Note: the PDK is modified. The flow below ran on ASAP7 with modified .lib files, in which the cells' delays, pin capacitances and power were randomly rescaled. The results are therefore not those of the original ASAP7. The other PDK files (.lef, .gds, wire RC) are unchanged.

===== src/rtl/zero_run_transmitter_pkg.sv =====
// Shared constants for the zero-run transmitter: state encoding and default sizes.
// The downstream zero detector and its benches use the same encoding.
package zero_run_transmitter_pkg;

  typedef logic [1:0] state_t;

  localparam state_t ST_IDLE = 2'd0;
  localparam state_t ST_ONES = 2'd1;
  localparam state_t ST_ZERO = 2'd2;
  localparam state_t ST_GAP  = 2'd3;

  localparam int CNT_W_DEF  = 4;
  localparam int GAP_DEF    = 2;
  localparam int FCNT_W_DEF = 8;

endpackage


===== src/rtl/zero_run_transmitter_if.sv =====
// Request/serial-output bundle of the zero-run transmitter.
// Handshake: a frame is accepted on a rising clock edge where start=1 and ready=1;
// start seen while ready=0 is dropped, never queued. run_len is sampled only at that edge.
interface zero_run_transmitter_if
  import zero_run_transmitter_pkg::*;
#(
    parameter int CNT_W  = CNT_W_DEF,
    parameter int FCNT_W = FCNT_W_DEF
);
    logic              start;
    logic [CNT_W-1:0]  run_len;
    logic              ready;
    logic              busy;
    logic              x_out;
    logic              done;
    logic [FCNT_W-1:0] frame_cnt;
    state_t            state;

    modport master (
        output start, run_len,
        input  ready, busy, x_out, done, frame_cnt, state
    );

    modport slave (
        input  start, run_len,
        output ready, busy, x_out, done, frame_cnt, state
    );
endinterface


===== src/rtl/zero_run_transmitter_run_down_counter.sv =====
// Loadable down-counter with a zero flag; used for both the run length and the gap.
module zero_run_transmitter_run_down_counter #(
    parameter int W = 4
) (
    input  logic         clock,
    input  logic         reset,
    input  logic         load_i,
    input  logic [W-1:0] load_val_i,
    input  logic         dec_i,
    output logic         zero_o
);
    logic [W-1:0] cnt_q;

    always_ff @(posedge clock or negedge reset) begin
        if (!reset) begin
            cnt_q <= '0;
        end else if (load_i) begin
            cnt_q <= load_val_i;
        end else if (dec_i) begin
            cnt_q <= cnt_q - W'(1);
        end
    end

    assign zero_o = (cnt_q == '0);
endmodule


===== src/rtl/zero_run_transmitter.sv =====
// Emits run_len ones, one terminating zero (flagged by done), then GAP idle zeros.
// All outputs are registered so the serial line never glitches.
module zero_run_transmitter
  import zero_run_transmitter_pkg::*;
#(
    parameter int CNT_W  = CNT_W_DEF,
    parameter int GAP    = GAP_DEF,
    parameter int FCNT_W = FCNT_W_DEF
) (
    input  logic                    clock,
    input  logic                    reset,
    zero_run_transmitter_if.slave   bus
);
    localparam int GAP_W = (GAP > 1) ? $clog2(GAP) : 1;
    localparam logic [GAP_W-1:0] GAP_LOAD = GAP_W'((GAP > 0) ? GAP - 1 : 0);

    state_t            state_q, state_d;
    logic              x_out_q, done_q;
    logic [FCNT_W-1:0] frame_cnt_q;
    logic              run_load, run_dec, run_zero;
    logic              gap_load, gap_dec, gap_zero;

    zero_run_transmitter_run_down_counter #(.W(CNT_W)) u_run_cnt (
        .clock      (clock),
        .reset      (reset),
        .load_i     (run_load),
        .load_val_i (bus.run_len - CNT_W'(1)),
        .dec_i      (run_dec),
        .zero_o     (run_zero)
    );

    zero_run_transmitter_run_down_counter #(.W(GAP_W)) u_gap_cnt (
        .clock      (clock),
        .reset      (reset),
        .load_i     (gap_load),
        .load_val_i (GAP_LOAD),
        .dec_i      (gap_dec),
        .zero_o     (gap_zero)
    );

    always_ff @(posedge clock or negedge reset) begin
        if (!reset) begin
            state_q <= ST_IDLE;
        end else begin
            state_q <= state_d;
        end
    end

    always_comb begin
        state_d  = state_q;
        run_load = 1'b0;
        run_dec  = 1'b0;
        gap_load = 1'b0;
        gap_dec  = 1'b0;
        case (state_q)
            ST_IDLE: begin
                if (bus.start) begin
                    // A zero-length request is a bare terminator frame.
                    if (bus.run_len != '0) begin
                        state_d  = ST_ONES;
                        run_load = 1'b1;
                    end else begin
                        state_d = ST_ZERO;
                    end
                end
            end
            ST_ONES: begin
                if (run_zero) state_d = ST_ZERO;
                else          run_dec = 1'b1;
            end
            ST_ZERO: begin
                if (GAP == 0) begin
                    state_d = ST_IDLE;
                end else begin
                    state_d  = ST_GAP;
                    gap_load = 1'b1;
                end
            end
            default: begin
                if (gap_zero) state_d = ST_IDLE;
                else          gap_dec = 1'b1;
            end
        endcase
    end

    // Outputs are registered from the next state so they line up with state_q.
    always_ff @(posedge clock or negedge reset) begin
        if (!reset) begin
            x_out_q     <= 1'b0;
            done_q      <= 1'b0;
            frame_cnt_q <= '0;
        end else begin
            x_out_q <= (state_d == ST_ONES);
            done_q  <= (state_d == ST_ZERO);
            if (state_q == ST_ZERO) begin
                frame_cnt_q <= frame_cnt_q + FCNT_W'(1);
            end
        end
    end

    assign bus.ready     = (state_q == ST_IDLE);
    assign bus.busy      = (state_q != ST_IDLE);
    assign bus.x_out     = x_out_q;
    assign bus.done      = done_q;
    assign bus.frame_cnt = frame_cnt_q;
    assign bus.state     = state_q;
endmodule


===== src/flat_wrapper.sv =====
// flat-port wrapper written by rule: the top's interface ports become plain ports
module zero_run_transmitter_flat import zero_run_transmitter_pkg::*;
#(
    parameter int CNT_W  = CNT_W_DEF,
    parameter int GAP    = GAP_DEF,
    parameter int FCNT_W = FCNT_W_DEF
)
  (clock, reset, bus_start, bus_run_len, bus_ready, bus_busy, bus_x_out, bus_done, bus_frame_cnt, bus_state);
  zero_run_transmitter_if #(.CNT_W(CNT_W), .FCNT_W(FCNT_W)) bus_i ();
  input  logic clock;
  input  logic reset;
  input wire logic [$bits(bus_i.start)-1:0] bus_start;
  input wire logic [$bits(bus_i.run_len)-1:0] bus_run_len;
  output wire logic [$bits(bus_i.ready)-1:0] bus_ready;
  output wire logic [$bits(bus_i.busy)-1:0] bus_busy;
  output wire logic [$bits(bus_i.x_out)-1:0] bus_x_out;
  output wire logic [$bits(bus_i.done)-1:0] bus_done;
  output wire logic [$bits(bus_i.frame_cnt)-1:0] bus_frame_cnt;
  output wire logic [$bits(bus_i.state)-1:0] bus_state;
  assign bus_i.start = bus_start;
  assign bus_i.run_len = bus_run_len;
  assign bus_ready = bus_i.ready;
  assign bus_busy = bus_i.busy;
  assign bus_x_out = bus_i.x_out;
  assign bus_done = bus_i.done;
  assign bus_frame_cnt = bus_i.frame_cnt;
  assign bus_state = bus_i.state;
  zero_run_transmitter #(.CNT_W(CNT_W), .GAP(GAP), .FCNT_W(FCNT_W)) u_core (.clock(clock), .reset(reset), .bus(bus_i));
endmodule

===== config.mk =====
export PLATFORM = asap7
export DESIGN_NAME = zero_run_transmitter_flat
export DESIGN_NICKNAME = d
export VERILOG_FILES = /design/src/rtl/zero_run_transmitter_pkg.sv /design/src/rtl/zero_run_transmitter_if.sv /design/src/rtl/zero_run_transmitter_run_down_counter.sv /design/src/rtl/zero_run_transmitter.sv /design/src/flat_wrapper.sv
export SDC_FILE = /design/constraint.sdc
export NUM_CORES = 1
export LEC_CHECK = 0
export BUFFER_PORTS_ARGS = -buffer_cell BUFx2_ASAP7_75t_R
export CORE_MARGIN = 1.5
export CORE_UTILIZATION = 40
export CORNER = WC
export DETAILED_ROUTE_END_ITERATION = 12
export SLEW_MARGIN = 20
export SYNTH_ARGS = -nofsm -noshare
export SYNTH_HDL_FRONTEND = slang
export SYNTH_SLANG_ARGS = --single-unit
export WC_NLDM_LIB_FILES = /design/modified/asap7sc7p5t_AO_RVT_SS_nldm_211120.lib /design/modified/asap7sc7p5t_INVBUF_RVT_SS_nldm_220122.lib /design/modified/asap7sc7p5t_OA_RVT_SS_nldm_211120.lib /design/modified/asap7sc7p5t_SIMPLE_RVT_SS_nldm_211120.lib /design/modified/asap7sc7p5t_SEQ_RVT_SS_nldm_220123.lib

===== constraint.sdc =====
# times in ps, capacitances in fF
create_clock -name clock -period 1095 [get_ports clock]
set_input_delay 219 -clock clock [delete_from_list [all_inputs] [get_ports clock]]
set_output_delay 219 -clock clock [all_outputs]
set_load 1 [all_outputs]

===== asap7_excerpts/config.mk =====
# Some lines of asap7/config.mk
# The design's config.mk overrides what is set with ?=.
export DONT_USE_CELLS          = *x1p*_ASAP7* *xp*_ASAP7*
export DONT_USE_CELLS          += SDF* ICG*
export MIN_ROUTING_LAYER       ?= M2
export MIN_CLK_ROUTING_LAYER   ?= M4
export MAX_ROUTING_LAYER       ?= M7

===== asap7_excerpts/tech.lef =====
# Some lines of asap7/lef/asap7_tech_1x_201209.lef
LAYER M2
  TYPE ROUTING ;
  DIRECTION HORIZONTAL ;
  WIDTH 0.018 ;
  PITCH 0.045 0.036 ;
END M2
LAYER M3
  TYPE ROUTING ;
  DIRECTION VERTICAL ;
  PITCH 0.036 ;
  WIDTH 0.018 ;
END M3
LAYER M4
  TYPE ROUTING ;
  DIRECTION HORIZONTAL ;
  PITCH 0.048 ;
  WIDTH 0.024 ;
END M4
LAYER M5
  TYPE ROUTING ;
  DIRECTION VERTICAL ;
  PITCH 0.048 ;
  WIDTH 0.024 ;
END M5
LAYER M6
  TYPE ROUTING ;
  DIRECTION HORIZONTAL ;
  PITCH 0.064 ;
  WIDTH 0.032 ;
END M6
LAYER M7
  TYPE ROUTING ;
  DIRECTION VERTICAL ;
  PITCH 0.064 ;
  WIDTH 0.032 ;
  TYPE ROUTING ;
  DIRECTION VERTICAL ;
END M7
# Some lines of asap7/lef/asap7sc7p5t_28_R_1x_220121a.lef
SITE asap7sc7p5t
  CLASS CORE ;
  SIZE 0.054 BY 0.270 ;
END asap7sc7p5t

===== asap7_excerpts/setRC.tcl =====
# Some lines of asap7/setRC.tcl
# Resistance in kohm and capacitance in fF, per um of wire. Final timing uses extracted values instead.
set_layer_rc -layer M2 -resistance 4.62311E-02 -capacitance 1.84542E-01
set_layer_rc -layer M3 -resistance 3.63251E-02 -capacitance 1.53955E-01
set_layer_rc -layer M4 -resistance 2.03083E-02 -capacitance 1.89434E-01
set_layer_rc -layer M5 -resistance 1.93005E-02 -capacitance 1.71593E-01
set_layer_rc -layer M6 -resistance 1.18619E-02 -capacitance 1.76146E-01
set_layer_rc -layer M7 -resistance 1.25311E-02 -capacitance 1.47030E-01
set_wire_rc -signal -resistance 3.23151E-02 -capacitance 1.73323E-01
set_wire_rc -clock -resistance 5.13971E-02 -capacitance 1.44549E-01

===== asap7_excerpts/modified/cells.lib =====
/* Modified .lib (not the original ASAP7 values) */
/* Excerpt of the modified library that the flow read. It holds, for a selection of cell families,
   the type with the most total area after synthesis of the first run. Some cells of the worst setup
   path after synthesis of the first run are included. Delay tables are given for some arcs of that
   path, cut to the rows and columns near its slews and loads. Where several tables fit an arc's
   edges, the slowest sets its delay; tables that set no delay on this path are left out. The other
   tables are samples, cut to their first index points. All files have the units and conditions of
   the first. Everything else is left out. */
/* /design/modified/asap7sc7p5t_AO_RVT_SS_nldm_211120.lib (modified) */
library (asap7sc7p5t_AO_RVT_SS_nldm_211120) {
  delay_model : table_lookup;
  capacitive_load_unit (1,ff);
  leakage_power_unit : "1pW";
  time_unit : "1ps";
  voltage_unit : "1V";
  nom_voltage : 0.63;
  lu_table_template (delay_template_7x7_x1) {
    variable_1 : input_net_transition;
    variable_2 : total_output_net_capacitance;
  }
  cell (AO21x1_ASAP7_75t_R) {
    area : 0.08748;
    leakage_power () {
      value : 845.652;
    }
    pin (Y) {
      direction : output;
      function : "(A1 * A2) + (B)";
      max_capacitance : 46.08;
      timing () {
        related_pin : "A1";
        timing_sense : positive_unate;
        timing_type : combinational;
        cell_rise (delay_template_7x7_x1) {
          index_1 ("5, 10, 20");
          index_2 ("0.72, 1.44");
          values ( \
            "37.5315, 45.518", \
            "39.4521, 47.4433", \
            "43.1668, 51.1058" \
          );
        }
      }
    }
    pin (A1) {
      direction : input;
      capacitance : 0.674003;
      rise_capacitance : 0.674003;
      fall_capacitance : 0.664249;
    }
    pin (A2) {
      direction : input;
      capacitance : 0.69201;
      rise_capacitance : 0.691698;
      fall_capacitance : 0.69201;
    }
    pin (B) {
      direction : input;
      capacitance : 0.693175;
      rise_capacitance : 0.688197;
      fall_capacitance : 0.693175;
    }
  }
}
/* /design/modified/asap7sc7p5t_INVBUF_RVT_SS_nldm_220122.lib (modified) */
library (asap7sc7p5t_INVBUF_RVT_SS_nldm_211120) {
  lu_table_template (delay_template_7x7_x1) {
    variable_1 : input_net_transition;
    variable_2 : total_output_net_capacitance;
  }
  power_lut_template (power_template_7x7_x1) {
    variable_1 : input_transition_time;
    variable_2 : total_output_net_capacitance;
  }
  cell (BUFx10_ASAP7_75t_R) {
    area : 0.20412;
    leakage_power () {
      value : 5176.85;
    }
    pin (Y) {
      direction : output;
      function : "A";
      max_capacitance : 368.64;
      timing () {
        related_pin : "A";
        timing_sense : positive_unate;
        timing_type : combinational;
        cell_rise (delay_template_7x7_x1) {
          index_1 ("40, 80");
          index_2 ("11.52, 23.04");
          values ( \
            "63.9744, 75.7135", \
            "80.8954, 92.8383" \
          );
        }
      }
    }
    pin (A) {
      direction : input;
      capacitance : 1.49433;
      rise_capacitance : 1.49433;
      fall_capacitance : 1.49404;
    }
  }
  cell (INVx1_ASAP7_75t_R) {
    area : 0.04374;
    leakage_power () {
      value : 438.438;
    }
    pin (Y) {
      direction : output;
      function : "!A";
      max_capacitance : 46.08;
      internal_power () {
        related_pin : "A";
        rise_power (power_template_7x7_x1) {
          index_1 ("5, 10, 20");
          index_2 ("0.72, 1.44");
          values ( \
            "0.0565683, 0.0574415", \
            "0.0549512, 0.0561959", \
            "0.0530983, 0.0539589" \
          );
        }
      }
    }
    pin (A) {
      direction : input;
      capacitance : 0.665581;
      rise_capacitance : 0.665581;
      fall_capacitance : 0.664829;
    }
  }
  cell (INVx8_ASAP7_75t_R) {
    area : 0.1458;
    pin (Y) {
      direction : output;
      function : "!A";
      max_capacitance : 368.64;
      timing () {
        related_pin : "A";
        timing_sense : negative_unate;
        timing_type : combinational;
        cell_fall (delay_template_7x7_x1) {
          index_1 ("20, 40, 80");
          index_2 ("5.76, 11.52");
          values ( \
            "17.2622, 22.7494", \
            "23.1392, 30.9101", \
            "31.1741, 41.9729" \
          );
        }
      }
    }
    pin (A) {
      direction : input;
      capacitance : 4.91497;
      rise_capacitance : 4.91482;
      fall_capacitance : 4.91497;
    }
  }
}
/* /design/modified/asap7sc7p5t_OA_RVT_SS_nldm_211120.lib (modified) */
library (asap7sc7p5t_OA_RVT_SS_nldm_211120) {
  lu_table_template (delay_template_7x7_x1) {
    variable_1 : input_net_transition;
    variable_2 : total_output_net_capacitance;
  }
  cell (OAI21x1_ASAP7_75t_R) {
    area : 0.11664;
    leakage_power () {
      value : 1794.66;
    }
    pin (Y) {
      direction : output;
      function : "(!A1 * !A2) + (!B)";
      max_capacitance : 46.08;
      timing () {
        related_pin : "A1";
        timing_sense : negative_unate;
        timing_type : combinational;
        cell_rise (delay_template_7x7_x1) {
          index_1 ("5, 10, 20");
          index_2 ("0.72, 1.44, 2.88");
          values ( \
            "16.7744, 21.965, 32.1868", \
            "18.3404, 23.5064, 33.8016", \
            "21.6987, 26.8777, 37.1918" \
          );
        }
      }
    }
    pin (A1) {
      direction : input;
      capacitance : 1.05909;
      rise_capacitance : 1.05909;
      fall_capacitance : 1.04903;
    }
    pin (A2) {
      direction : input;
      capacitance : 0.900598;
      rise_capacitance : 0.900598;
      fall_capacitance : 0.898674;
    }
    pin (B) {
      direction : input;
      capacitance : 1.20259;
      rise_capacitance : 1.20164;
      fall_capacitance : 1.20259;
    }
  }
}
/* /design/modified/asap7sc7p5t_SIMPLE_RVT_SS_nldm_211120.lib (modified) */
library (asap7sc7p5t_SIMPLE_RVT_SS_nldm_211120) {
  lu_table_template (delay_template_7x7_x1) {
    variable_1 : input_net_transition;
    variable_2 : total_output_net_capacitance;
  }
  power_lut_template (power_template_7x7_x1) {
    variable_1 : input_transition_time;
    variable_2 : total_output_net_capacitance;
  }
  cell (AND2x2_ASAP7_75t_R) {
    area : 0.08748;
    leakage_power () {
      value : 1964.86;
    }
    pin (Y) {
      direction : output;
      function : "(A * B)";
      max_capacitance : 92.16;
      timing () {
        related_pin : "A";
        timing_sense : positive_unate;
        timing_type : combinational;
        cell_rise (delay_template_7x7_x1) {
          index_1 ("5, 10");
          index_2 ("1.44, 2.88, 5.76");
          values ( \
            "42.4974, 51.0186, 66.027", \
            "44.639, 53.156, 68.1748" \
          );
        }
      }
    }
    pin (A) {
      direction : input;
      capacitance : 0.689144;
      rise_capacitance : 0.689144;
      fall_capacitance : 0.673217;
    }
    pin (B) {
      direction : input;
      capacitance : 0.755198;
      rise_capacitance : 0.754428;
      fall_capacitance : 0.755198;
    }
  }
  cell (NAND2x1_ASAP7_75t_R) {
    area : 0.08748;
    leakage_power () {
      value : 530.348;
    }
    pin (Y) {
      direction : output;
      function : "(!A) + (!B)";
      max_capacitance : 46.08;
      timing () {
        related_pin : "A";
        timing_sense : negative_unate;
        timing_type : combinational;
        cell_rise (delay_template_7x7_x1) {
          index_1 ("5, 10, 20");
          index_2 ("0.72, 1.44");
          values ( \
            "17.2097, 22.6666", \
            "19.1, 24.6038", \
            "23.1673, 28.6377" \
          );
        }
      }
    }
    pin (A) {
      direction : input;
      capacitance : 1.33185;
      rise_capacitance : 1.33185;
      fall_capacitance : 1.28508;
    }
    pin (B) {
      direction : input;
      capacitance : 1.3312;
      rise_capacitance : 1.33107;
      fall_capacitance : 1.3312;
    }
  }
  cell (NOR2x1_ASAP7_75t_R) {
    area : 0.08748;
    leakage_power () {
      value : 1068.5;
    }
    pin (Y) {
      direction : output;
      function : "(!A * !B)";
      max_capacitance : 46.08;
      timing () {
        related_pin : "A";
        timing_sense : negative_unate;
        timing_type : combinational;
        cell_rise (delay_template_7x7_x1) {
          index_1 ("5, 10, 20");
          index_2 ("0.72, 1.44");
          values ( \
            "19.8015, 26.4046", \
            "22.1191, 28.7712", \
            "26.1311, 32.833" \
          );
        }
      }
    }
    pin (A) {
      direction : input;
      capacitance : 1.41031;
      rise_capacitance : 1.36964;
      fall_capacitance : 1.41031;
    }
    pin (B) {
      direction : input;
      capacitance : 1.43348;
      rise_capacitance : 1.43348;
      fall_capacitance : 1.4309;
    }
  }
  cell (OR3x1_ASAP7_75t_R) {
    area : 0.08748;
    pin (Y) {
      direction : output;
      function : "(A) + (B) + (C)";
      max_capacitance : 46.08;
      timing () {
        related_pin : "A";
        timing_sense : positive_unate;
        timing_type : combinational;
        cell_fall (delay_template_7x7_x1) {
          index_1 ("5, 10, 20");
          index_2 ("0.72, 1.44, 2.88");
          values ( \
            "70.0841, 79.6654, 95.3873", \
            "71.3623, 80.978, 96.6967", \
            "75.2145, 84.828, 100.523" \
          );
        }
      }
    }
    pin (A) {
      direction : input;
      capacitance : 0.741392;
      rise_capacitance : 0.741392;
      fall_capacitance : 0.740393;
    }
    pin (B) {
      direction : input;
      capacitance : 0.689719;
      rise_capacitance : 0.680817;
      fall_capacitance : 0.689719;
    }
    pin (C) {
      direction : input;
      capacitance : 0.690422;
      rise_capacitance : 0.678362;
      fall_capacitance : 0.690422;
    }
  }
  cell (OR4x1_ASAP7_75t_R) {
    area : 0.10206;
    leakage_power () {
      value : 878.008;
    }
    pin (Y) {
      direction : output;
      function : "(A) + (B) + (C) + (D)";
      max_capacitance : 46.08;
    }
    pin (A) {
      direction : input;
      capacitance : 0.747884;
      rise_capacitance : 0.747884;
      fall_capacitance : 0.74408;
    }
    pin (B) {
      direction : input;
      capacitance : 0.688338;
      rise_capacitance : 0.679699;
      fall_capacitance : 0.688338;
    }
    pin (C) {
      direction : input;
      capacitance : 0.682902;
      rise_capacitance : 0.672228;
      fall_capacitance : 0.682902;
    }
    pin (D) {
      direction : input;
      capacitance : 0.708677;
      rise_capacitance : 0.695643;
      fall_capacitance : 0.708677;
    }
  }
  cell (OR5x1_ASAP7_75t_R) {
    area : 0.11664;
    pin (Y) {
      direction : output;
      function : "(A) + (B) + (C) + (D) + (E)";
      max_capacitance : 46.08;
      timing () {
        related_pin : "E";
        timing_sense : positive_unate;
        timing_type : combinational;
        cell_fall (delay_template_7x7_x1) {
          index_1 ("40, 80");
          index_2 ("0.72, 1.44, 2.88, 5.76");
          values ( \
            "133.626, 145.941, 165.439, 196.844", \
            "142.632, 154.901, 174.318, 205.783" \
          );
        }
      }
    }
    pin (A) {
      direction : input;
      capacitance : 0.652128;
      rise_capacitance : 0.652128;
      fall_capacitance : 0.649318;
    }
    pin (B) {
      direction : input;
      capacitance : 0.586898;
      rise_capacitance : 0.578479;
      fall_capacitance : 0.586898;
    }
    pin (C) {
      direction : input;
      capacitance : 0.584812;
      rise_capacitance : 0.573853;
      fall_capacitance : 0.584812;
    }
    pin (D) {
      direction : input;
      capacitance : 0.58654;
      rise_capacitance : 0.573631;
      fall_capacitance : 0.58654;
    }
    pin (E) {
      direction : input;
      capacitance : 0.636755;
      rise_capacitance : 0.622511;
      fall_capacitance : 0.636755;
    }
  }
  cell (TIEHIx1_ASAP7_75t_R) {
    area : 0.04374;
    leakage_power () {
      value : 0.58683;
    }
    pin (H) {
      direction : output;
      function : "1";
    }
  }
  cell (XNOR2x1_ASAP7_75t_R) {
    area : 0.17496;
    pin (Y) {
      direction : output;
      function : "(A * B) + (!A * !B)";
      max_capacitance : 46.08;
      timing () {
        related_pin : "B";
        timing_sense : negative_unate;
        timing_type : combinational;
        when : "!A";
        cell_rise (delay_template_7x7_x1) {
          index_1 ("40, 80");
          index_2 ("0.72, 1.44");
          values ( \
            "35.8361, 44.4396", \
            "44.4797, 55.0461" \
          );
        }
      }
    }
    pin (A) {
      direction : input;
      capacitance : 1.51848;
      rise_capacitance : 1.50545;
      fall_capacitance : 1.51848;
    }
    pin (B) {
      direction : input;
      capacitance : 1.52809;
      rise_capacitance : 1.52181;
      fall_capacitance : 1.52809;
    }
  }
  cell (XNOR2x2_ASAP7_75t_R) {
    area : 0.16038;
    leakage_power () {
      value : 3148.76;
    }
    pin (Y) {
      direction : output;
      function : "(A * B) + (!A * !B)";
      max_capacitance : 92.16;
      internal_power () {
        related_pin : "B";
        when : "!A";
        rise_power (power_template_7x7_x1) {
          index_1 ("5, 10, 20");
          index_2 ("1.44, 2.88, 5.76");
          values ( \
            "0.322611, 0.327213, 0.331669", \
            "0.319659, 0.324164, 0.328637", \
            "0.316747, 0.321279, 0.325774" \
          );
        }
      }
    }
    pin (A) {
      direction : input;
      capacitance : 0.983388;
      rise_capacitance : 0.982501;
      fall_capacitance : 0.983388;
    }
    pin (B) {
      direction : input;
      capacitance : 0.936082;
      rise_capacitance : 0.936082;
      fall_capacitance : 0.843276;
    }
  }
}
/* /design/modified/asap7sc7p5t_SEQ_RVT_SS_nldm_220123.lib (modified) */
library (asap7sc7p5t_SEQ_RVT_SS_nldm_220123) {
  lu_table_template (delay_template_7x7) {
    variable_1 : input_net_transition;
    variable_2 : total_output_net_capacitance;
  }
  power_lut_template (passive_power_template_7x1) {
    variable_1 : input_transition_time;
  }
  cell (DFFASRHQNx1_ASAP7_75t_R) {
    area : 0.37908;
    leakage_power () {
      value : 2843.12;
    }
    pin (QN) {
      direction : output;
      function : "IQN";
      max_capacitance : 46.08;
      timing () {
        related_pin : "CLK";
        timing_sense : non_unate;
        timing_type : rising_edge;
        cell_rise (delay_template_7x7) {
          index_1 ("5, 10, 20");
          index_2 ("1.44, 2.88");
          values ( \
            "119.465, 138.745", \
            "122.12, 141.394", \
            "127.448, 146.725" \
          );
        }
      }
    }
    pin (CLK) {
      direction : input;
      capacitance : 0.650973;
      rise_capacitance : 0.650973;
      fall_capacitance : 0.650094;
      internal_power () {
        when : "(!D * !RESETN * !SETN * !QN)";
        rise_power (passive_power_template_7x1) {
          index_1 ("5, 10");
          values ( \
            "0.188919, 0.187519" \
          );
        }
      }
    }
    pin (D) {
      direction : input;
      capacitance : 0.791717;
      rise_capacitance : 0.791717;
      fall_capacitance : 0.782539;
    }
    pin (RESETN) {
      direction : input;
      capacitance : 1.05604;
      rise_capacitance : 1.05604;
      fall_capacitance : 1.0516;
    }
    pin (SETN) {
      direction : input;
      capacitance : 1.53961;
      rise_capacitance : 1.53961;
      fall_capacitance : 1.53885;
    }
    ff (IQN,IQNN) {
      clear : "!SETN";
      clocked_on : "CLK";
      next_state : "!D";
      preset : "!RESETN";
    }
  }
}

(results with the modified .lib)
# After elaboration in Yosys (flattened, before gate mapping)

Index checks and enable logic that the tools add are counted.

Flip-flop bits (word level): 17
Output and inout bits: 14
Word-level logic and storage cells: 38

Add/sub/neg operators: 4
Equality and inequality tests: 4
Mux-type cells: 17
Reduce and logical (&&, ||, !) cells: 7

Operators by type and width:

| kind                                              | number |
|---|---|
| 2-to-1 mux 1 bit                                  | 10 |
| adder 8 x 1 -> 8 bit (second input constant)      | 1 |
| 2-to-1 mux 2 bit                                  | 4 |
| 2-to-1 mux 4 bit                                  | 2 |
| subtractor 4 x 1 -> 4 bit (second input constant) | 2 |
| case mux 2 bit (3 select lines)                   | 1 |
| nonzero test 2 bit                                | 3 |
| == test 2 x 1 -> 1 bit (second input constant)    | 2 |
| == test 2 bit (second input constant)             | 2 |
| logical NOT 4 bit                                 | 1 |
| nonzero test 4 bit                                | 1 |
| OR reduction 3 bit                                | 1 |
| logical NOT 2 bit                                 | 1 |
| subtractor 1 bit (second input constant)          | 1 |

# Depth between registers and ports, before layout

Gate-level depths: netlist of the first run.

Word-level depth: 5
Mapped depth: 6
Gate-level depth less buffers: 6

# Hierarchy

From an unflattened synthesis of the first run, not the netlist that was laid out.

Cell total of the unflattened synthesis: 94
Area, all modules: 13.880 um2

Modules (own cells, without submodules):

| module                                                   | times used | cells an instance | area each (um2) |
|---|---|---|---|
| zero_run_transmitter                                     | 1          | 67                | 9.535 |
| zero_run_transmitter_run_down_counter (u_core.u_run_cnt) | 1          | 22                | 3.543 |
| zero_run_transmitter_run_down_counter (u_core.u_gap_cnt) | 1          | 5                 | 0.802 |

# Least setup slack after synthesis of the first run

OpenSTA, ideal clock, no wires.

Path kind: register to register
Start: register u_core.state_q[0], in the netlist u_core.bus.state[0]
End: register u_core.frame_cnt_q[7], in the netlist u_core.bus.frame_cnt[7]
Library setup time: 62.2 ps
Arrival time: 636.3 ps
Data required time: 1032.8 ps
Slack: 396.5 ps
Cell stages (with the launch flop): 7
Period minus slack after synthesis: 698.5 ps
Cell sequence: DFFASRHQNx1 -> BUFx10 -> INVx8 -> OR3x1 -> OR3x2 -> OR5x1 -> XNOR2x1

Longest elaborated chain between the ends: 1

Ends and longest elaborated chain:

| element                | line                       | source |
|---|---|---|
| from (decl)            | zero_run_transmitter.sv:17 | `state_t state_q, state_d;` |
| from (signal assigned) | zero_run_transmitter.sv:45 | `state_q <= state_d;` |
| == test 2 bit          | zero_run_transmitter.sv:95 | `if (state_q == ST_ZERO) begin` |
| to (signal assigned)   | zero_run_transmitter.sv:96 | `frame_cnt_q <= frame_cnt_q + FCNT_W'(1);` |
| to (decl)              | zero_run_transmitter.sv:19 | `logic [FCNT_W-1:0] frame_cnt_q;` |

Every way passes these cells.
A chain may end at the register's enable or synchronous reset.

# Worst setup path in the final report of the first run

Start: register u_core.state_q[1], in the netlist u_core.bus.state[1]
End: register u_core.frame_cnt_q[7], in the netlist u_core.bus.frame_cnt[7]

The elaborated chain is that of the path after synthesis.

# Cells and area after synthesis of the first run, for the excerpt's cell types

Instances and area:

| cell type                     | number | total area (um2) |
|---|---|---|
| DFFASRHQNx1                   | 17     | 6.444 |
| XNOR2x2                       | 6      | 0.962 |
| INVx1                         | 21     | 0.919 |
| AO21x1                        | 8      | 0.700 |
| NAND2x1                       | 6      | 0.525 |
| OAI21x1                       | 4      | 0.467 |
| AND2x2                        | 4      | 0.350 |
| OR4x1                         | 3      | 0.306 |
| BUFx10                        | 1      | 0.204 |
| OR3x1                         | 2      | 0.175 |
| XNOR2x1                       | 1      | 0.175 |
| INVx8                         | 1      | 0.146 |
| OR5x1                         | 1      | 0.117 |
| NOR2x1                        | 1      | 0.087 |
| TIEHIx1                       | 1      | 0.044 |
| types not in the excerpt (11) | 16     | 1.837 |
| all cells                     | 93     | 13.457 |

# Worst setup path after synthesis of the first run, arc by arc

OpenSTA, ideal clock, no wires.

Path kind: register to register
Launch clock arrival: 0.0 ps

Arc by arc:

| cell type   | arc       | transitions  | input slew (ps) | fanout | output load (fF) | arc delay (ps) | arrival at the output (ps) |
|---|---|---|---|---|---|---|---|
| DFFASRHQNx1 | CLK -> QN | rise -> rise | 0.0             | 1      | 1.49             | 117.5          | 117.5 |
| BUFx10      | A -> Y    | rise -> rise | 60.6            | 8      | 12.36            | 73.5           | 191.1 |
| INVx8       | A -> Y    | rise -> fall | 40.1            | 4      | 3.28             | 19.8           | 210.9 |
| OR3x1       | A -> Y    | fall -> fall | 19.4            | 3      | 2.47             | 95.8           | 306.7 |
| OR3x2       | C -> Y    | fall -> fall | 64.5            | 6      | 4.45             | 134.2          | 440.9 |
| OR5x1       | E -> Y    | fall -> fall | 68.7            | 1      | 1.53             | 153.6          | 594.5 |
| XNOR2x1     | B -> Y    | fall -> rise | 63.3            | 1      | 0.79             | 41.9           | 636.3 |

Arrival time: 636.3 ps
Data required time: 1032.8 ps
Slack: 396.5 ps

(results with the modified .lib)
==> results of run 1 <==
[power by group]
group / switching [mW] / internal, mW / total (mW) / leakage [nW]
Clock: 0.00574 / 0.00245 / 0.00820 / 1.94
Combinational: 0.0194 / 0.0157 / 0.0352 / 84.0
Sequential: 0.00767 / 0.0184 / 0.0261 / 26.4
[critical path: stages (launching register included)]
cell         delay, ps
DFFASRHQNx1        240
OR3x1              149
OR3x2              143
OR5x1              158
XNOR2x1             44
[cells in the mapped netlist]
master,count
INVx1,21
DFFASRHQNx1,17
AO21x1,8
NAND2x1,6
XNOR2x2,6
AND2x2,4
OAI21x1,4
AND3x1,3
OR4x1,3
AO221x1,2
AOI21x1,2
OA21x2,2
OR3x1,2
AND4x1,1
AO22x1,1
AO32x1,1
BUFx10,1
BUFx3,1
INVx8,1
NOR2x1,1
OAI22x1,1
OR3x2,1
OR5x1,1
TIEHIx1,1
XNOR2x1,1
XOR2x2,1
[layout make-up]
type                            instances  area, sq um  share of cell area (%)
Clock buffer                            3        0.219                    1.30
Clock inverter                          1       0.0437                   0.259
Inverter                               22         1.06                    6.30
Multi-Input combinational cell         51         5.61                    33.2
Sequential cell                        17         6.44                    38.2
Tap cell                               42         1.22                    7.25
Tie cell                               17        0.744                    4.40
Timing Repair Buffer                   21         1.53                    9.07
[worst paths after layout]
| kind | slack (ps) | cells after the start | endpoint | from |
|---|---|---|---|---|
| worst min-delay path | 119 | 1 | u_core.bus.frame_cnt[1] | reset |
| min in group clock | 158 | 2 | u_core.bus.frame_cnt[7] | u_core.bus.frame_cnt[7] |
| worst min register to register | 158 | 2 | u_core.bus.frame_cnt[7] | u_core.bus.frame_cnt[7] |
| worst max register to register | 317 | 4 | u_core.bus.frame_cnt[7] | u_core.bus.state[1] |
| max in group asynchronous | 909 | 1 | u_core.u_run_cnt.cnt_q[3] | reset |
| worst max-delay path | 317 | 4 | u_core.bus.frame_cnt[7] | u_core.bus.state[1] |
[flip-flops by register name (all words and copies together), names as in the netlist]
signal                  flops
u_core.bus.done             1
u_core.bus.x_out            1
u_core.bus.state            2
u_core.u_run_cnt.cnt_q      4
u_core.u_gap_cnt.cnt_q      1
u_core.bus.frame_cnt        8
[cell families after synthesis]
| family | count (synthesis) | share of synthesized area, % |
|---|---|---|
| XOR/XNOR | 8 | 9.64 |
| buffers and inverters | 24 | 10.1 |
| flip-flops | 17 | 47.9 |
| AO/OA/AOI/OAI | 21 | 17.0 |
| other | 1 | 0.325 |
| AND/OR/NAND/NOR | 22 | 15.1 |
[routing by layer]
layer  up-vias  track usage, %
M7           -               0
M6           0               0
M5           0            1.53
M4          15            1.44
M3          43            6.23
M2         485            8.50
M1         358               -
==> out/summary.txt, run 1 <==
Pre-antenna DRT Iters = 2
max_slew headroom = 30.5%
HP Class = primary input to async pin
Worst Tran Pin Value = 222 ps
pwr dens = 4110 nW/um^2
Post-Synthesis Cells = 93
Design Power = 69.4 uW
commonest non-fill, non-tap cell in the layout = BUFx2
final worst setup slack = 317 ps
I/O Pins = 21
Die X-Extent = 8.80 microns
maximum vdd drop = 2.69 mV
cell taking the most area after synthesis = DFFASRHQNx1
cts bufs inserted = 3
RSZ-0062 raised after global routing = false
Hold Fails Final Rpt = 0
Die Y = 8.80 microns
Pleak = 112 nW
total track usage = 3.58%
WL per Instance = 1.28 microns
Worst Path Arrival = 841 ps
critical path class = register to register
CTS H-tree depth = 1
YS warnings = 1
GRT overflow = 0
FILL cells = 209
dpl cell area = 16.6 sq um
Syn Area/Cell = 0.145 sq um
cts hold-fix bufs = 0
DRT M2 WL = 96 microns
Seq cells post-synth = 17
MaxCap Viol Count = 0
share of the synthesized area in the top cell type = 47.9%
port bufs = 20
CTS clk-pin slew, worst paths = 82 ps
fraction of layout cells with a size suffix above 1 = 29.5%
post-route cell area = 16.9 sq um
first-pass GRT wire length = 370 microns
Syn-to-layout area delta = 25.5%
# resized after CTS = 0
placer congestion estimate = 0.463
Synth area leaders = DFFASRHQNx1, XNOR2x2, INVx1, AO21x1, NAND2x1
Clock Tree Buf Depth = 2
Post-CTS Setup Inserts = 0
DIE AREA = 77.4 sq um
routed wl M4 = 15 microns
Post-Route Setup TNS = 0 ps
Tmin final = 778 ps
worst slack, placed = 312 ps
Crit Path Max Fanout = 10
f_max = 1280 MHz
drc violations = 0
# diodes = 0
outcome = finished, final reports clean
post-route antenna net violation count = 0
Initial Utilization = 41.1%
critical path endpoint category = register
vias in the first global route = 873
Core Util, Final = 51.5%
Post-Layout Cell Count = 174
CTS root buf = BUFx2
placed insts = 170
pin count of the biggest net entering global routing = 18
Tcrit/Tclk final = 71.1%
synthesized area = 13.5 sq um
core area = 32.8 sq um
vias per cell = 5.18
Min Hold Slack = 119 ps
sequential cell area fraction in the yosys report = 47.9%
Worst-Skew Late Latency = 106 ps
Post-DP HPWL = 182 microns
via count = 901
CTS tree = done
M3 Wirelength = 96 microns
skew final = 10.4 ps
initial drt markers = 29
synth unique cells = 26
setup violators final = 0
fin. max-slew vios = 0
final wirelength = 222 microns
top layer in use = M5
fin nets = 140
Required @ worst endpoint = 1158 ps
commonest non-fill, non-tap cells in the layout = BUFx2, INVx1, DFFASRHQNx1, TIEHIx1, AO21x1
# clock sinks = 17
Rows = 21
Worst setup SP type = register
Note: power is estimated with default switching activity, not from simulation.
==> run 2, diff against run 1 <==
- clock period: 1095 -> 710 ps (I/O delays scaled with it)
(results with the modified .lib)
==> run 2 against run 1 <==
Cell count grew 4.0%. Critical path depth grew 1. Non-clock buffer count grew 7. Worst setup slack lost 300 ps. Combinational power grew 71%.
==> out/summary.txt, run 2 (synthesis gave the netlist of run 1 again) <==
Die X-Extent = 8.80 microns
port bufs = 20
Int Pwr = 58.8 uW
drc violations = 0
I/O Pins = 21
core area = 32.8 sq um
MaxCap Viol Count = 0
r2r startpoint = u_core.bus.state[0]
Post-DP HPWL = 193 microns
vias in the first global route = 888
# diodes = 0
DIE AREA = 77.4 sq um
DRT M2 WL = 100 microns
routed wl M4 = 12 microns
max reg flops = 8
# clock sinks = 17
CTS H-tree depth = 1
placer congestion estimate = 0.459
fin. max-slew vios = 0
Clock Tree Buf Depth = 2
max_slew headroom = 29.7%
Post-Route Setup TNS = 0 ps
Tmin final = 690 ps
CTS clk-pin slew, worst paths = 90 ps
skew final = 12.1 ps
terminus of the critical flop-to-flop path = u_core.bus.frame_cnt[7]
total track usage = 3.77%
Pleak = 119 nW
Worst Tran Pin Value = 225 ps
Sw Ratio = 47.1%
outcome = finished, final reports clean
Initial Utilization = 41.1%
final wirelength = 233 microns
reg2reg setup slack = 20 ps
RSZ-0062 raised after global routing = false
M3 Wirelength = 110 microns
logic gate share of total power = 54.0%
vias per cell = 5.16
Crit Path Max Fanout = 5
Pre-antenna DRT Iters = 2
cts hold-fix bufs = 0
WL per Instance = 1.29 microns
Tcrit/Tclk final = 97.2%
Core Util, Final = 53.2%
pin count of the biggest net entering global routing = 18
CTS tree = done
worst reg2reg path depth = 5
initial drt markers = 40
HP Class = primary input to async pin
Hold Fails Final Rpt = 0
Sw Pwr = 52.6 uW
post-route antenna net violation count = 0
maximum vdd drop = 4.49 mV
f_max = 1450 MHz
power share of the sequential group = 33.8%
FILL cells = 195
first-pass GRT wire length = 380 microns
commonest non-fill, non-tap cells in the layout = BUFx2, INVx1, DFFASRHQNx1, TIEHIx1, AO21x1
Clock Power Share = 12.2%
fraction of layout cells with a size suffix above 1 = 33.8%
Worst setup SP type = register
Worst Path Arrival = 768 ps
via count = 934
Required @ worst endpoint = 787 ps
Worst-Skew Late Latency = 109 ps
Die Y = 8.80 microns
cts bufs inserted = 3
Syn-to-layout area delta = 29.6%
pwr dens = 6400 nW/um^2
Rows = 21
fin nets = 147
critical path class = register to register
GRT overflow = 0
setup violators final = 0
critical path endpoint category = register
commonest non-fill, non-tap cell in the layout = BUFx2
CTS root buf = BUFx2
run 2: final cells by class:
class / count / area (sq um) / area share [%]
multi-input cells: 51 / 5.61 / 32.2
tie cells: 17 / 0.744 / 4.26
clock buffers: 3 / 0.219 / 1.25
flip-flops and latches: 17 / 6.44 / 37.0
inverters: 22 / 1.06 / 6.10
clock inverters: 1 / 0.0729 / 0.418
well taps: 42 / 1.22 / 7.02
repair buffers: 28 / 2.06 / 11.8
run 2: worst max path at each step:
| stage | start | end | slack (ps) | depth (start not counted) |
|---|---|---|---|---|
| after floorplan | u_core.bus.state[0] | u_core.bus.frame_cnt[7] | 12 | 6 |
| after detailed placement | u_core.bus.state[0] | u_core.bus.frame_cnt[7] | 9 | 5 |
| after global routing | u_core.bus.state[0] | u_core.bus.frame_cnt[7] | 8 | 5 |
| final | u_core.bus.state[0] | u_core.bus.frame_cnt[7] | 20 | 5 |
| after CTS | u_core.bus.state[0] | u_core.bus.frame_cnt[7] | 0.4 | 5 |
| after global placement | u_core.bus.state[0] | u_core.bus.frame_cnt[7] | 19 | 5 |
run 2: repair_timing:
action / 4_1_cts / 5_1_grt
setup buffers: 0 / 1
setup endpoints to repair: 0 / 3
gates resized for setup: 0 / 1
run 2: power groups by stage:
stage               registers, mW  logic, mW  clock network, mW
floorplan                  0.0365     0.0472                  0
global placement           0.0381     0.0600                  0
detailed placement         0.0383     0.0602                  0
CTS                        0.0377     0.0606             0.0139
global route               0.0383     0.0639             0.0148
finish                     0.0377     0.0603             0.0136
run 2: metrics by stage:
stage	total power, mW	instances	cell area (sq um)	hold WS, ps	setup WS, ps
after floorplan	0.0838	109	14.2	102	11.5
after global placement	0.0981	176	17.1	162	19.1
after detailed placement	0.0985	176	17.1	163	8.89
after CTS	0.112	180	17.4	36.6	0.353
after global routing	0.117	181	17.4	33.9	8.18
final	0.112	181	17.4	36.7	19.6
run 2: worst max-delay path, stage by stage, from the launching register on:
cell and delay (ps):
DFFASRHQNx1 207, INVx8 30, OR3x1 98, OR3x2 129, OR5x1 151, XNOR2x1 43
run 2: per-layer routing:
| metal | part of all wire [%] | global-route usage, % |
|---|---|---|
| M7 | 0 | 0 |
| M6 | 0 | 0 |
| M5 | 4.3 | 1.37 |
| M4 | 5.2 | 1.60 |
| M3 | 47 | 7.04 |
| M2 | 43 | 8.52 |
==> run 3, diff against run 2 <==
- CORE_UTILIZATION: 40 -> 49
- PLACE_DENSITY: default -> 0.76
- SLEW_MARGIN: 20 -> 30
(results with the modified .lib)
==> run 3 against run 2 <==
Maximum frequency fell by 1.1%. Critical endpoint unchanged. Die area fell by 12%. Design area rose by 0.33%. Largest cell class unchanged. Largest power group unchanged. Wire length did not move.
==> out/summary.txt, run 3 (synthesis gave the netlist of run 1 again) <==
maximum vdd drop = 3.18 mV
final wirelength = 233 microns
DRT M2 WL = 82 microns
Crit path buffers/inverters = 1
worst slack, placed = 16.1 ps
via count = 962
Pleak = 121 nW
Worst-Skew Late Latency = 107 ps
total track usage = 4.30%
critical path class = register to register
port bufs = 20
Worst setup SP type = register
Die X-Extent = 8.24 microns
placer congestion estimate = 0.479
Worst path max stage delay = 206 ps
Max stage delay cell, worst path = DFFASRHQNx1
max_slew headroom = 53.5%
commonest non-fill, non-tap cell in the layout = BUFx2
Pre-antenna DRT Iters = 2
cts bufs inserted = 3
CTS root buf = BUFx2
Crit Path Max Fanout = 6
fraction of layout cells with a size suffix above 1 = 34.0%
core area = 25.2 sq um
routed wl M4 = 22 microns
max reg flops = 8
M3 Wirelength = 116 microns
Tmin final = 698 ps
Int Pwr = 58.3 uW
Required @ worst endpoint = 783 ps
Tcrit/Tclk final = 98.4%
initial drt markers = 14
drc violations = 0
Clock Power Share = 11.5%
Worst Path Arrival = 772 ps
GRT overflow = 0
post-route antenna net violation count = 0
placed insts = 169
final worst setup slack = 11.5 ps
critical path endpoint category = register
# diodes = 0
Sw Pwr = 52.0 uW
skew final = 11.0 ps
DIE AREA = 67.9 sq um
fin nets = 149
Largest delay share family, worst path = simple AND/OR/NAND/NOR gates
Clock Tree Buf Depth = 2
FILL cells = 129
Initial Utilization = 53.4%
Hold Fails Final Rpt = 0
MaxCap Viol Count = 0
logic gate share of total power = 54.5%
Syn-to-layout area delta = 30.0%
pin count of the biggest net entering global routing = 18
pwr dens = 6310 nW/um^2
fin. max-slew vios = 0
vias per cell = 5.44
f_max = 1430 MHz
commonest non-fill, non-tap cells in the layout = BUFx2, INVx1, DFFASRHQNx1, TIEHIx1, AO21x1
Min Hold Slack = 36.1 ps
first-pass GRT wire length = 374 microns
Rows = 18
Sw Ratio = 47.1%
CTS H-tree depth = 1
power share of the sequential group = 34.0%
CTS tree = done
WL per Instance = 1.32 microns
setup violators final = 0
I/O Pins = 21
cells along the critical path = INVx8 > OR3x1 > OR3x2 > OR5x1 > XNOR2x1
Design Power = 110 uW
outcome = finished, final reports clean
vias in the first global route = 876
RSZ-0062 raised after global routing = true
HP Class = primary input to async pin
Worst Tran Pin Value = 149 ps
CTS clk-pin slew, worst paths = 83 ps
Post-DP HPWL = 187 microns
# clock sinks = 17
Core Util, Final = 69.4%
Post-Layout Cell Count = 177
Die Y = 8.24 microns
-- run 3: final timing paths --
path,start,end,slack [ps],cells past startpoint
setup / recovery,u_core.bus.state[0],u_core.bus.frame_cnt[7],12,5
hold / removal,reset,u_core.bus.x_out,36,2
setup reg to reg,u_core.bus.state[0],u_core.bus.frame_cnt[7],12,5
hold reg to reg,u_core.bus.frame_cnt[7],u_core.bus.frame_cnt[7],158,2
max in group asynchronous,reset,u_core.bus.state[1],491,4
min in group clock,bus_start,u_core.bus.done,109,4
-- run 3: cell type report --
type / count / area (sq um) / share of cell area, %
multi-input cells: 51 / 5.61 / 32.1
repair buffers: 30 / 2.32 / 13.3
well taps: 36 / 1.05 / 6.00
clock buffers: 3 / 0.219 / 1.25
flip-flops and latches: 17 / 6.44 / 36.8
inverters: 22 / 1.06 / 6.08
clock inverters: 1 / 0.0437 / 0.250
tie cells: 17 / 0.744 / 4.25
-- run 3: metal layers --
layer | part of all wire [%] | vias to the layer above | global-route usage (%)
M1 | - | 376 | -
M2 | 35 | 503 | 9.16
M3 | 50 | 66 | 8.38
M4 | 9.4 | 17 | 1.82
M5 | 4.7 | 0 | 1.66
M6 | 0 | 0 | 0
M7 | 0 | - | 0
-- run 3: power by group through the flow --
stage          registers, mW  logic, mW  clock network, mW
2_1_floorplan         0.0365     0.0472                  0
4_1_cts               0.0376     0.0598             0.0128
3_5_place_dp          0.0381     0.0595                  0
5_1_grt               0.0383     0.0635             0.0138
6_report              0.0376     0.0602             0.0127
3_3_place_gp          0.0380     0.0592                  0
-- run 3: through the flow --
step	TNS (ps)	area (sq um)
after floorplan	0	14.2
after detailed placement	0	16.8
after global placement	0	16.8
after CTS	0	17.1
final	0	17.5
after global routing	-2.56	17.5
-- run 3: what timing repair did --
action	CTS	global route
gates resized for setup	0	1
endpoints found under the hold margin	0	5
setup buffers	0	1
setup endpoints to repair	0	3
hold buffers	0	1
-- run 3: worst reg2reg max path, stage by stage (launching register included) --
cell	delay [ps]
DFFASRHQNx1	206
INVx8	35
OR3x1	96
OR3x2	131
OR5x1	154
XNOR2x1	44
